### config.mk
export PLATFORM = ihp-sg13g2
export DESIGN_NAME = ascon_output_fifo
export DESIGN_NICKNAME = d
export VERILOG_FILES = /design/src/rtl/ascon_pkg.sv /design/src/rtl/ascon_fifo_ptr.sv /design/src/rtl/ascon_output_fifo.sv
export SDC_FILE = /design/constraint.sdc
export NUM_CORES = 1
export LEC_CHECK = 0
export BUFFER_PORTS_ARGS = -buffer_cell sg13g2_buf_2
export CORE_MARGIN = 22
export CORE_UTILIZATION = 63
export CTS_CLUSTER_SIZE = 4
export DETAILED_ROUTE_END_ITERATION = 12
export HOLD_SLACK_MARGIN = 0.15
export PLACE_DENSITY = 0.87
export SYNTH_ARGS = -nofsm -noshare
export SYNTH_HDL_FRONTEND = slang
export SYNTH_SLANG_ARGS = --single-unit
### constraint.sdc
create_clock -name clk -period 1.7 [get_ports clk]
set_input_delay 0 -clock clk [delete_from_list [all_inputs] [get_ports clk]]
set_output_delay 0 -clock clk [all_outputs]
set_load 0.01 [all_outputs]
### src/rtl/ascon_pkg.sv
// Shared constants and helpers for the Ascon datapath blocks.
package ascon_pkg;

    localparam int ASCON_OUT_DEPTH_DEFAULT = 4;

    // Wrap-around increment. DEPTH need not be a power of two, so the
    // pointer cannot simply roll over on its own width.
    function automatic logic [31:0] ascon_ptr_inc(input logic [31:0] ptr,
                                                  input logic [31:0] depth);
        return (ptr == depth - 32'd1) ? 32'd0 : ptr + 32'd1;
    endfunction

endpackage

### src/rtl/ascon_fifo_ptr.sv
// Pointer/count controller for the Ascon output FIFO.
module ascon_fifo_ptr
    import ascon_pkg::*;
#(
    parameter int DEPTH = ASCON_OUT_DEPTH_DEFAULT,
    localparam int PTR_W = (DEPTH > 1) ? $clog2(DEPTH) : 1,
    localparam int CNT_W = $clog2(DEPTH + 1)
) (
    input  logic             clk,
    input  logic             rst_n,
    input  logic             flush_i,
    input  logic             en_i,
    input  logic             ready_i,
    output logic             push_ok,
    output logic             pop_ok,
    output logic [PTR_W-1:0] wr_ptr,
    output logic [PTR_W-1:0] rd_ptr,
    output logic [CNT_W-1:0] count
);

    logic full;

    assign full = (count == CNT_W'(DEPTH));

    // Flush overrides both sides; a pop frees a slot for a write at full.
    assign pop_ok  = !flush_i && ready_i && (count != '0);
    assign push_ok = !flush_i && en_i && (!full || pop_ok);

    always_ff @(posedge clk) begin
        if (!rst_n || flush_i) begin
            wr_ptr <= '0;
            rd_ptr <= '0;
            count  <= '0;
        end else begin
            if (push_ok) wr_ptr <= PTR_W'(ascon_ptr_inc(32'(wr_ptr), 32'(DEPTH)));
            if (pop_ok)  rd_ptr <= PTR_W'(ascon_ptr_inc(32'(rd_ptr), 32'(DEPTH)));
            if (push_ok && !pop_ok)      count <= count + CNT_W'(1);
            else if (pop_ok && !push_ok) count <= count - CNT_W'(1);
        end
    end

endmodule

### src/rtl/ascon_output_fifo.sv
// Output buffer between the Ascon mode controller and the APB register file.
module ascon_output_fifo
    import ascon_pkg::*;
#(
    parameter int WIDTH = 64,
    parameter int DEPTH = ASCON_OUT_DEPTH_DEFAULT,
    localparam int PTR_W = (DEPTH > 1) ? $clog2(DEPTH) : 1,
    localparam int CNT_W = $clog2(DEPTH + 1)
) (
    input  logic             clk,
    input  logic             rst_n,
    input  logic             en_i,
    input  logic [WIDTH-1:0] data_i,
    input  logic             flush_i,
    output logic [WIDTH-1:0] data_o,
    output logic             valid_o,
    input  logic             ready_i,
    output logic [CNT_W-1:0] level_o,
    output logic             overflow_o,
    output logic             valid_pulse_o
);

    logic             push_ok;
    logic             pop_ok;
    logic [PTR_W-1:0] wr_ptr;
    logic [PTR_W-1:0] rd_ptr;
    logic [CNT_W-1:0] count;
    logic [WIDTH-1:0] mem [DEPTH];

    ascon_fifo_ptr #(.DEPTH(DEPTH)) u_ptr (
        .clk     (clk),
        .rst_n   (rst_n),
        .flush_i (flush_i),
        .en_i    (en_i),
        .ready_i (ready_i),
        .push_ok (push_ok),
        .pop_ok  (pop_ok),
        .wr_ptr  (wr_ptr),
        .rd_ptr  (rd_ptr),
        .count   (count)
    );

    always_ff @(posedge clk) begin
        if (push_ok) mem[wr_ptr] <= data_i;
    end

    // A write that is neither flushed nor accepted can only be a drop at full.
    always_ff @(posedge clk) begin
        if (!rst_n || flush_i) begin
            overflow_o    <= 1'b0;
            valid_pulse_o <= 1'b0;
        end else begin
            if (en_i && !push_ok) overflow_o <= 1'b1;
            valid_pulse_o <= push_ok;
        end
    end

    assign valid_o = (count != '0);
    assign level_o = count;
    assign data_o  = valid_o ? mem[rd_ptr] : '0;

endmodule

### Word level (Yosys, flattened, before mapping)

Memories as Yosys holds them, arrays and structs flattened. A register that Yosys moved wholly into a read port is not among the register bits.
Cells that the tools add are included.

* memories kept: 1
* bits in read-only memories: 0
* bits in latches: 0
* output and inout port bits: 70
* RAM bits: 256
* bits in registers: 9

Memories
* mem: depth 4, width 64, read ports 1, clocked after memory_dff 1, wr ports 1, line ascon_output_fifo.sv:28 `logic [WIDTH-1:0] mem [DEPTH];`

* bitwise gates (word level): 0
* reductions and logical operators: 16
* equality and inequality tests: 3
* add/subtract/negate cells: 4
* shifts and indexed selects: 0
* multiply operators: 0
* muxes and demuxes: 9
* order comparisons: 0
* div/mod/pow operators: 0

Operator list (count)
* $mux 64: 1
* $mux 2: 4
* $logic_and 1x1->1: 7
* $mux 3: 2
* $logic_not 1->1: 5
* $add 2x1->2 const B: 2
* $eq 2x2->1 const B: 2
* $add 3x1->3 const B: 1
* $eq 3x3->1 const B: 1
* $reduce_bool 3->1: 1
* $sub 3x1->3 const B: 1
* $logic_or 1x1->1: 2
* $mux 1: 2
* $reduce_bool 2->1: 1

### Depth between registers and ports, before layout

Gate-level depths: netlist of run 1.

* word-level depth: 9
* depth in mapped cells: 7
* depth with buffers taken out: 4

### By module

From an unflattened synthesis of run 1, not the netlist that was laid out.

* cell total of the unflattened synthesis: 749
* area total of the unflattened synthesis: 22547.5 um^2

Modules (own cells, without submodules)
* ascon_output_fifo: cells each 704, sequential area each 12639.1 um^2, instances 1, area an instance 21830.9 um^2
* ascon_fifo_ptr: cells each 45, sequential area each 342.9 um^2, instances 1, area an instance 716.7 um^2

### Least setup slack after synthesis of run 1

OpenSTA, ideal clock, no wires.

* path kind: register to register
* start: register u_ptr.count[2]
* end: memory mem[2][10]
* setup slack: 0.575 ns
* stages on the path, launching flop included: 8
* setup time: 0.122 ns
* period minus slack after synthesis: 1.125 ns
* arrival: 1.003 ns
* cells stage by stage: dfrbpq_1 -> buf_16 -> nor2b_2 -> a21oi_2 -> and3_1 -> buf_8 -> buf_8 -> mux2_1

* word-level cells in the longest chain between the ends: 6
* elaborated cells between the ends (all ways): 8
* classes of those cells: 1 x eq/ne; 2 x mux; 5 x reduce/logical

Ends and longest elaborated chain
* from (decl): line ascon_fifo_ptr.sv:18 `output logic [CNT_W-1:0] count`
* from (signal assigned): line ascon_fifo_ptr.sv:37 `if (push_ok && !pop_ok) count <= count + CNT_W'(1);`
* from (signal assigned): line ascon_fifo_ptr.sv:38 `else if (pop_ok && !push_ok) count <= count - CNT_W'(1);`
* $eq 3x3->1 or $reduce_bool 3->1 (tied branches): line ascon_fifo_ptr.sv:23, ascon_fifo_ptr.sv:26
* $logic_not 1->1 or $logic_and 1x1->1 (tied branches): line ascon_fifo_ptr.sv:27, ascon_fifo_ptr.sv:26
* $logic_or 1x1->1 (*): line ascon_fifo_ptr.sv:27 `assign push_ok = !flush_i && en_i && (!full || pop_ok);`
* $logic_and 1x1->1 (*): line ascon_fifo_ptr.sv:27
* $mux 1 (*): line ascon_output_fifo.sv:44 `if (push_ok) mem[wr_ptr] <= data_i;`
* $mux 1 (not written as such) (*): line ascon_output_fifo.sv:44
* to (decl): line ascon_output_fifo.sv:28

Every way passes the cells marked *; elsewhere a longest branch is shown, timed or not.

### Worst setup path in the final report of run 1

* start: register u_ptr.count[1]
* end: register u_ptr.count[1]

* word-level cells in the longest chain between the ends: 7
* elaborated cells between the ends (all ways): 15
* classes of those cells: 2 x add/sub; 1 x eq/ne; 2 x mux; 10 x reduce/logical

Ends and longest elaborated chain
* branches (longest 7 deep; another with $sub 3x1->3)

Parallel ways; which one is timed is not known. The select of a mux whose other input is x is not followed.
A chain may end at the register's enable or synchronous reset.

==> impl_metrics.toml, run 1 <==
[run_status]
status = "finished, violations left"
violations = "max-fanout violations, negative setup slack"

[floorplan]
num_tap_cells = 0
ios = 139
initial_core_util_pct = 64.38
coreArea_um2 = 34940
fp-row-count = 49
die_w_um = 233.0
die_h_um = 233.0
die_area_um2 = 54270

[power_and_ir_drop]
p_leak_uw = 0.6090
ir_worst_vdd_mv = 12.09
power_density_nw_per_um2 = 714.2

[timing]
rsz0062_at_grt = "true"
setup_viol = 1
hold_violations = 0
slew_headroom_pct = 86.53
drv_fanout = 1
worst_slew_pin_slew_ns = 0.3377
fin_ws_ns = -0.001510
fin_skew_ns = 0.008097
period_share_pct = 100.1
finalSetupTns_ns = -0.001510
period_minus_slack_ns = 1.702
holdWs_ns = 0.1960
maxSlewViolCount = 0
max_freq_ghz = 0.5877

[finish]
finalNonFillerCells = 1358
final_cell_mix = "267 x tiehi, 266 x dfrbpq_1, 252 x mux2_1"
fin_util_pct = 88.17
layout_commonest_cell = "tiehi"
antennaDiodeCount = 0
drive_gt1_share_pct = 20.84
areaGrowthSynthToFinish_pct = 36.95
nFillCells = 824
layout.nets = 1415

[global_route]
track_usage_pct = 12.05
grt_pass1_wl_um = 73810
grt_overflow = 0
antenna_found_initial = 0
grt_max_degree = 17
grt_pass1_vias = 9055

[logic_synthesis]
ys_ff_latch = 267
synth_top_area_share_pct = 58.15
synthTopCellsByArea = "dfrbpq_1 58%, mux2_1 20%, mux4_1 11%, and2_1 2.6%, buf_16 2.6%"
synth_warnings = 1
post_synth_num_cell_types = 34
syn_area_um2 = 22490
yosysTopAreaCell = "dfrbpq_1"
syn_avg_cell_area_um2 = 29.79
synth_ff_type = "dfrbpq_1"
synth-seq-area-share_pct = 58.15
syn_inst = 755

[clock_network]
clock_latency_ns = 0.39
cts_tree = "done"
cts-root-buf = "buf_8"
clk_pin_slew_worst_paths_ns = 0.02
htree_levels = 4
cts_buffer_depth = 3
clock_sinks = 267
cts_inserted_buffers = 84

[detailed_routing]
wirelength_um = 49420
ant_nets = 0
vias_per_cell = 6.040
first_pass_iters = 4
drc = 0
vias = 8202
routedWlPerCell_um = 36.39
drt_iter0_drc = 436

[worst_setup_path]
start_kind = "flop"
cp_data_arrival_time_ns = 1.97
cp.required_ns = 1.97
cp_max_fo = 8
cp-end-kind = "flop"
critPathKind = "reg -> reg"

[placement]
place_congestion = 0.5302
place_hpwl_um = 28030
io_buffer_count = 138
dpl.cell_count = 1182

[run]
cap_viol_max_count = 0

[hold_path]
hold_path.class = "in -> reg"
sequential cells by signal, summed over array words and instances (netlist names), named ones only:
| name | count |
|---|---|
| mem | 256 |
| u_ptr.count | 3 |
| u_ptr.rd_ptr | 2 |
| u_ptr.wr_ptr | 2 |
| overflow_o | 1 |
| valid_pulse_o | 1 |
cells by family (layout without fill, tap and decap cells):
family	Yosys count	after routing	share of synthesized area [%]
flops	267	267	58.15
compound gates	11	11	0.5082
simple gates	93	93	3.928
other cells	1	267	0.03227
mux	320	320	31.52
buf+inv	58	395	5.534
xor+xnor	5	5	0.3227
path summary, 6_finish.rpt:
check	slack, ns	end	cells past startpoint	start
hold reg to reg	0.31	mem[3][32]$_DFFE_PP_	1	mem[3][32]$_DFFE_PP_
hold / removal	0.20	mem[1][57]$_DFFE_PP_	3	data_i[57]
setup / recovery	-0.002	u_ptr.count[1]$_SDFFE_PP0P_	5	u_ptr.count[1]$_SDFFE_PP0P_
setup reg to reg	-0.002	u_ptr.count[1]$_SDFFE_PP0P_	5	u_ptr.count[1]$_SDFFE_PP0P_
layout make-up:
class                      count  area, µm²  area share (%)
clock buffer                  97       4378           14.21
clock inverter                 1      5.443         0.01767
inverter                       2      10.89         0.03534
multi-input combinational    429       8161           26.49
sequential                   267      13080           42.47
tie                          267       1938           6.290
timing repair buffer         295       3230           10.48
repair_timing:
| action | 4_1_cts | 5_1_grt |
|---|---|---|
| setup buffers | 0 | 5 |
| hold endpoints to repair | 267 | 0 |
| endpoints found under the setup margin | 0 | 169 |
| hold buffers | 73 | 0 |
| gates resized for setup | 0 | 11 |
cells in the mapped netlist, types with 4 or more instances:
master / instances
and2_1: 65
mux4_1: 64
buf_8: 19
buf_1: 15
dfrbpq_1: 267
a21oi_1: 4
nor2_1: 7
buf_2: 8
mux2_2: 4
mux2_1: 252
o21ai_1: 4
buf_16: 13
critical path, cell delays in order, from the launching register on:
cell           delay (ns)
dfrbpq_1             0.21
buf_2                0.15
or4_1                0.21
dlygate4sd3_1        0.40
a221oi_1             0.19
dlygate4sd3_1        0.42
stage by stage:
step | setup WS [ns] | total power (µW) | cell area [µm²]
floorplan | 0.5751 | 10430 | 24420
global placement | 0.2608 | 10720 | 25160
detailed placement | 0.2291 | 10770 | 25160
CTS | 0.03313 | 21850 | 30740
global route | -0.05982 | 22420 | 30800
finish | -0.001510 | 22000 | 30800
report_power, final:
part           switching [µW]  internal, µW
Sequential                295          9400
Clock                    2830          8200
Combinational             503           769
Total                    3630         18400
metal layers:
metal,global-route usage (%),up-vias,routed length (µm),share of wire [%]
Metal3,16.67,175,19150,39
Metal1,-,3986,-,-
Metal5,0,-,0,0
Metal4,0.9445,0,1535,3.1
Metal2,32.49,4041,28730,58
No activity file was read; power rests on OpenSTA's default activity.
==> run 2: changes to the inputs <==
--- a/config.mk
+++ b/config.mk
@@ -8,4 +8,6 @@
 export BUFFER_PORTS_ARGS = -buffer_cell sg13g2_buf_2
+export CAP_MARGIN = 20
 export CORE_MARGIN = 22
 export CORE_UTILIZATION = 63
+export CTS_CLUSTER_DIAMETER = 30
 export CTS_CLUSTER_SIZE = 4
--- a/constraint.sdc
+++ b/constraint.sdc
@@ -3,2 +3,2 @@
 set_output_delay 0 -clock clk [all_outputs]
-set_load 0.01 [all_outputs]
+set_load 0.1 [all_outputs]
==> run 2 against run 1 <==
Effect of this change: the flow finishes with violations (max-fanout violations); clock-buffer cell count did not move; first-iteration DRC count increased by 73%; worst hold slack got worse by 0.0032 ns; largest cell class unchanged; highest routed layer is now Metal5.
==> impl_metrics.toml, run 2 (same netlist as run 1, synthesis figures left out) <==
[run_status]
status = "finished, violations left"
violations = "max-fanout violations"

[detailed_routing]
routedWlPerCell_um = 40.62
drt_iter0_drc = 754
first_pass_iters = 5
drc = 0
ant_nets = 0
wirelength_um = 56820
vias = 9058
vias_per_cell = 6.475

[finish]
antennaDiodeCount = 0
layout.nets = 1435
final_area_um2 = 31580
layout_commonest_cell = "tiehi"
largest_reg_flops = 256
largest-register = "mem"
fin_util_pct = 90.38
nFillCells = 734
drive_gt1_share_pct = 21.23
final_cell_mix = "267 x tiehi, 266 x dfrbpq_1, 252 x mux2_1"
top_regs = "mem: 256 flops, u_ptr.count: 3 flops"
areaGrowthSynthToFinish_pct = 40.39

[hold_path]
min_path_cells = 3
hold_path.class = "in -> reg"
min_from = "data_i[50]"
hold_end = "mem[1][50]$_DFFE_PP_"

[timing]
setup_viol = 0
slew_headroom_pct = 84.63
period_minus_slack_ns = 1.683
maxSlewViolCount = 0
max_freq_ghz = 0.5942
drv_fanout = 1
hold_violations = 0
worst_slew_pin_slew_ns = 0.3855
period_share_pct = 98.99
fin_skew_ns = 0.008029

[clock_network]
htree_levels = 4
cts_tree = "done"
cts_buffer_depth = 3
clock_sinks = 267
clock_latency_ns = 0.40
clk_pin_slew_worst_paths_ns = 0.02
cts_inserted_buffers = 97
cts-root-buf = "buf_8"

[run]
cap_viol_max_count = 0

[worst_setup_path]
rrSetupSlack_ns = 0.25
worstReg2RegStart = "u_ptr.count[2]$_SDFFE_PP0P_"
cp_data_arrival_time_ns = 1.95
critPathKind = "in -> reg"
cp-end-kind = "flop"
start_kind = "input pin"
timing.rr.end = "mem[2][26]$_DFFE_PP_"
cp_max_fo = 6
cp.required_ns = 1.97
rr_worst_depth = 6

[power_and_ir_drop]
ir_worst_vdd_mv = 9.075
p_leak_uw = 0.5896
power_density_nw_per_um2 = 721.8

[global_route]
track_usage_pct = 13.05
grt_pass1_vias = 9185
antenna_found_initial = 0
grt_pass1_wl_um = 78550
grtUsagemetal4_pct = 0.8800
grt_max_degree = 17
grt_overflow = 0
top_usage_layer = "Metal2"
grt_use_metal2_pct = 37.05
grtUsagemetal3_pct = 16.72

[floorplan]
die_w_um = 233.0
die_area_um2 = 54270
fp-row-count = 49
initial_core_util_pct = 64.38
coreArea_um2 = 34940
die_h_um = 233.0
ios = 139
num_tap_cells = 0

[placement]
io_buffer_count = 138
place_congestion = 0.5357
place_hpwl_um = 28540
placed_cell_area_um2 = 25750
run 2: changes by cell type in the layout (fill, tap and decap cells not counted), moves of 2 or more:
cell / change
buf_1: +7
buf_8: -4
buf_2: -11
dlygate4sd3_1: -2
buf_16: +16
inv_1: +21
inv_2: +13
run 2: worst max-delay path by stage:
stage,from,end,slack [ns],depth (start not counted)
final,flush_i,mem[2][26]$_DFFE_PP_,0.02,9
after global routing,flop,data_o[40],-0.02,5
after CTS,u_ptr.count[0]$_SDFFE_PP0P_,data_o[2],0.03,6
after detailed placement,u_ptr.count[2]$_SDFFE_PP0P_,mem[1][61]$_DFFE_PP_,0.24,6
after global placement,u_ptr.count[2]$_SDFFE_PP0P_,mem[1][60]$_DFFE_PP_,0.28,6
after floorplan,u_ptr.count[2]$_SDFFE_PP0P_,data_o[54],0.005,5
run 2: report_power, final:
group | switching [µW] | internal (µW) | total (µW)
clock | 3120 | 8290 | 11400
sequential | 334 | 9400 | 9740
combinational | 820 | 831 | 1650
run 2: area by class of cell:
class	instances	area [µm²]	area share, %
Clock buffer	97	4378	13.86
Multi-Input combinational cell	429	8161	25.84
Tie cell	267	1938	6.137
Timing Repair Buffer	302	3794	12.01
Clock inverter	35	214.1	0.6780
Inverter	2	10.89	0.03447
Sequential cell	267	13080	41.43
run 2: per-layer routing:
layer	vias up	share of wire, %	wire length (µm)
Metal1	4047	-	-
Metal2	4577	57	32370
Metal3	430	36	20440
Metal4	4	7.0	3984
Metal5	-	0.055	31
run 2: what timing repair did:
| item | CTS | global route |
|---|---|---|
| endpoints found under the setup margin | 20 | 73 |
| setup buffers | 0 | 3 |
| endpoints found under the hold margin | 267 | 0 |
| cloned | 0 | 0 |
| pin swaps | 0 | 2 |
| hold buffers | 71 | 0 |
| gates resized for setup | 2 | 10 |
run 2: worst max-delay path, cell delays in order:
cell           delay, ns
dlygate4sd3_1       0.36
buf_2               0.10
nand2b_2            0.10
dlygate4sd3_1       0.40
a21oi_2             0.17
and3_1              0.23
buf_1               0.18
buf_2               0.19
mux2_1              0.21
run 2: metrics by stage:
| stage | total power, µW | hold slack (ns) | setup slack [ns] | TNS (ns) | instances |
|---|---|---|---|---|---|
| after floorplan | 10690 | 0.08654 | 0.005204 | 0 | 1021 |
| after global placement | 11040 | 0.1934 | 0.2817 | 0 | 1193 |
| after detailed placement | 11100 | 0.1902 | 0.2427 | 0 | 1193 |
| after CTS | 22450 | 0.1604 | 0.02730 | 0 | 1396 |
| after global routing | 23190 | 0.1696 | -0.01876 | -0.06885 | 1399 |
| final | 22790 | 0.1928 | 0.01713 | 0 | 1399 |
==> run 3: changes to the inputs <==
==> constraint.sdc (replaced) <==
create_clock -name clk -period 1.7 [get_ports clk]
set_input_delay 0.34 -clock clk [delete_from_list [all_inputs] [get_ports clk]]
set_output_delay 0.34 -clock clk [all_outputs]
set_load 0.1 [all_outputs]
==> run 3 against run 2 <==
Effect of this change: the flow still finishes with violations (max-fanout violations); sequential cell count did not move; critical path type is now reg -> out; largest power group unchanged; final area grew 6.0%; clock skew increased by 0.0011 ns; first-iteration DRC count grew 22%; utilization grew 5.5 points; non-clock buffer count shrank 21; global-route usage up 1.7 points; via count rose by 9.3%; clock-buffer cell count increased by 2; sequential share of layout area shrank 2.3 points.
==> impl_metrics.toml, run 3 (same netlist as run 1, synthesis figures left out) <==
[timing]
slew_headroom_pct = 87.36
setup_viol = 0
period_minus_slack_ns = 1.688
max_freq_ghz = 0.5925
drv_fanout = 1
rsz0062_at_grt = "true"
period_share_pct = 99.28
hold_violations = 0
fin_skew_ns = 0.009105
worst_slew_pin_slew_ns = 0.3169
maxSlewViolCount = 0

[worst_setup_path]
start_kind = "flop"
rr_worst_depth = 7
cp-end-kind = "output port"
crit_path_top_delay_cell = "mux4_1"
cpPeakStageDelay_ns = 0.28
critPathKind = "reg -> out"
crit_top_cell = "buf_8"
path_cells = "buf_8 -> buf_8 -> mux4_1 -> and2_2 -> buf_16"
cp.required_ns = 1.36
cp_max_fo = 8
cp_data_arrival_time_ns = 1.35

[global_route]
track_usage_pct = 14.79
grt_pass1_wl_um = 87910
antenna_found_initial = 0
grt_max_degree = 17
top_usage_layer = "Metal2"
grt_pass1_vias = 9607
grtUsagemetal3_pct = 18.30
grt_use_metal2_pct = 41.91
grtUsagemetal4_pct = 1.913
grt_overflow = 0

[detailed_routing]
vias_per_cell = 7.205
drc = 0
first_pass_iters = 5
vias = 9900
routedWlPerCell_um = 49.69
wirelength_um = 68280
ant_nets = 0
drt_iter0_drc = 921

[finish]
layout.nets = 1411
fin_util_pct = 95.83
areaGrowthSynthToFinish_pct = 48.86
largest-register = "mem"
finalNonFillerCells = 1374
drive_gt1_share_pct = 28.02
largest_reg_flops = 256
final_area_um2 = 33480
nFillCells = 442
layout_commonest_cell = "tiehi"
final_cell_mix = "267 x tiehi, 262 x dfrbpq_1, 252 x mux2_1"
top_regs = "mem: 256 flops, u_ptr.count: 3 flops"
antennaDiodeCount = 0

[floorplan]
initial_core_util_pct = 64.38
die_w_um = 233.0
coreArea_um2 = 34940
die_h_um = 233.0
ios = 139
fp-row-count = 49
num_tap_cells = 0
die_area_um2 = 54270

[placement]
place_congestion = 0.5301
place_hpwl_um = 29930
placed_cell_area_um2 = 27590
dpl.cell_count = 1197
io_buffer_count = 138

[clock_network]
htree_levels = 4
clock_sinks = 267
cts_inserted_buffers = 94
cts-root-buf = "buf_8"
clock_latency_ns = 0.40
clk_pin_slew_worst_paths_ns = 0.02
cts_buffer_depth = 3
cts_tree = "done"

[run_status]
violations = "max-fanout violations"
status = "finished, violations left"

[power_and_ir_drop]
power_density_nw_per_um2 = 696.3
power_uw = 23320
ir_worst_vdd_mv = 12.42
p_leak_uw = 0.5788

[hold_path]
hold_path.class = "in -> reg"
min_path_cells = 2

[run]
cap_viol_max_count = 0
run 3: cell types whose count changed in the layout (fill, tap and decap cells not counted), sizes merged:
cell,before,now
inv,37,31
buf,328,338
dlygate4sd3,71,42
run 3: critical path: cells and delay by family, from the launching register on:
kind	cells	cell delay, ns
buf+inv	3	0.32
mux	1	0.28
simple gates	1	0.14
flops	1	0.20
run 3: path summary, 6_finish.rpt:
kind	slack [ns]	end	start
worst min-delay path	0.17	mem[2][46]$_DFFE_PP_	data_i[46]
worst min register to register	0.32	mem[3][36]$_DFFE_PP_	mem[3][36]$_DFFE_PP_
worst max-delay path	0.01	data_o[47]	flop
worst max register to register	0.05	mem[0][20]$_DFFE_PP_	u_ptr.count[0]$_SDFFE_PP0P_
run 3: final cells by class:
type	count	area (µm²)	area share, %
clock buffers	99	4393	13.12
clock inverters	29	179.6	0.5365
inverters	2	10.89	0.03251
multi-input cells	429	8263	24.68
flip-flops and latches	267	13090	39.09
tie cells	267	1938	5.787
repair buffers	281	5610	16.76
run 3: repair_timing:
item,in CTS,in global routing
hold buffers,21,21
pin swaps,4,6
setup buffers,3,4
gates resized for setup,72,50
endpoints found under the hold margin,29,57
endpoints found under the setup margin,64,75
run 3: power breakdown:
group | total, µW | internal (µW) | switching [µW]
Sequential | 9780 | 9400 | 377
Combinational | 1950 | 1010 | 940
Clock | 11600 | 8290 | 3290
run 3: metal layers:
metal	wire length (µm)	vias to the layer above
Metal1	-	4012
Metal2	36960	5123
Metal3	23290	756
Metal4	8010	9
Metal5	23	-
run 3: through the flow:
step	worst slack, ns	hold slack, ns	TNS [ns]
3_5_place_dp	0.1448	0.2791	0
3_3_place_gp	0.1796	0.2732	0
4_1_cts	-0.01553	0.1501	-0.06393
6_report	0.01217	0.1717	0
5_1_grt	-0.06125	0.1445	-0.9552
2_1_floorplan	0.09232	0.2985	0
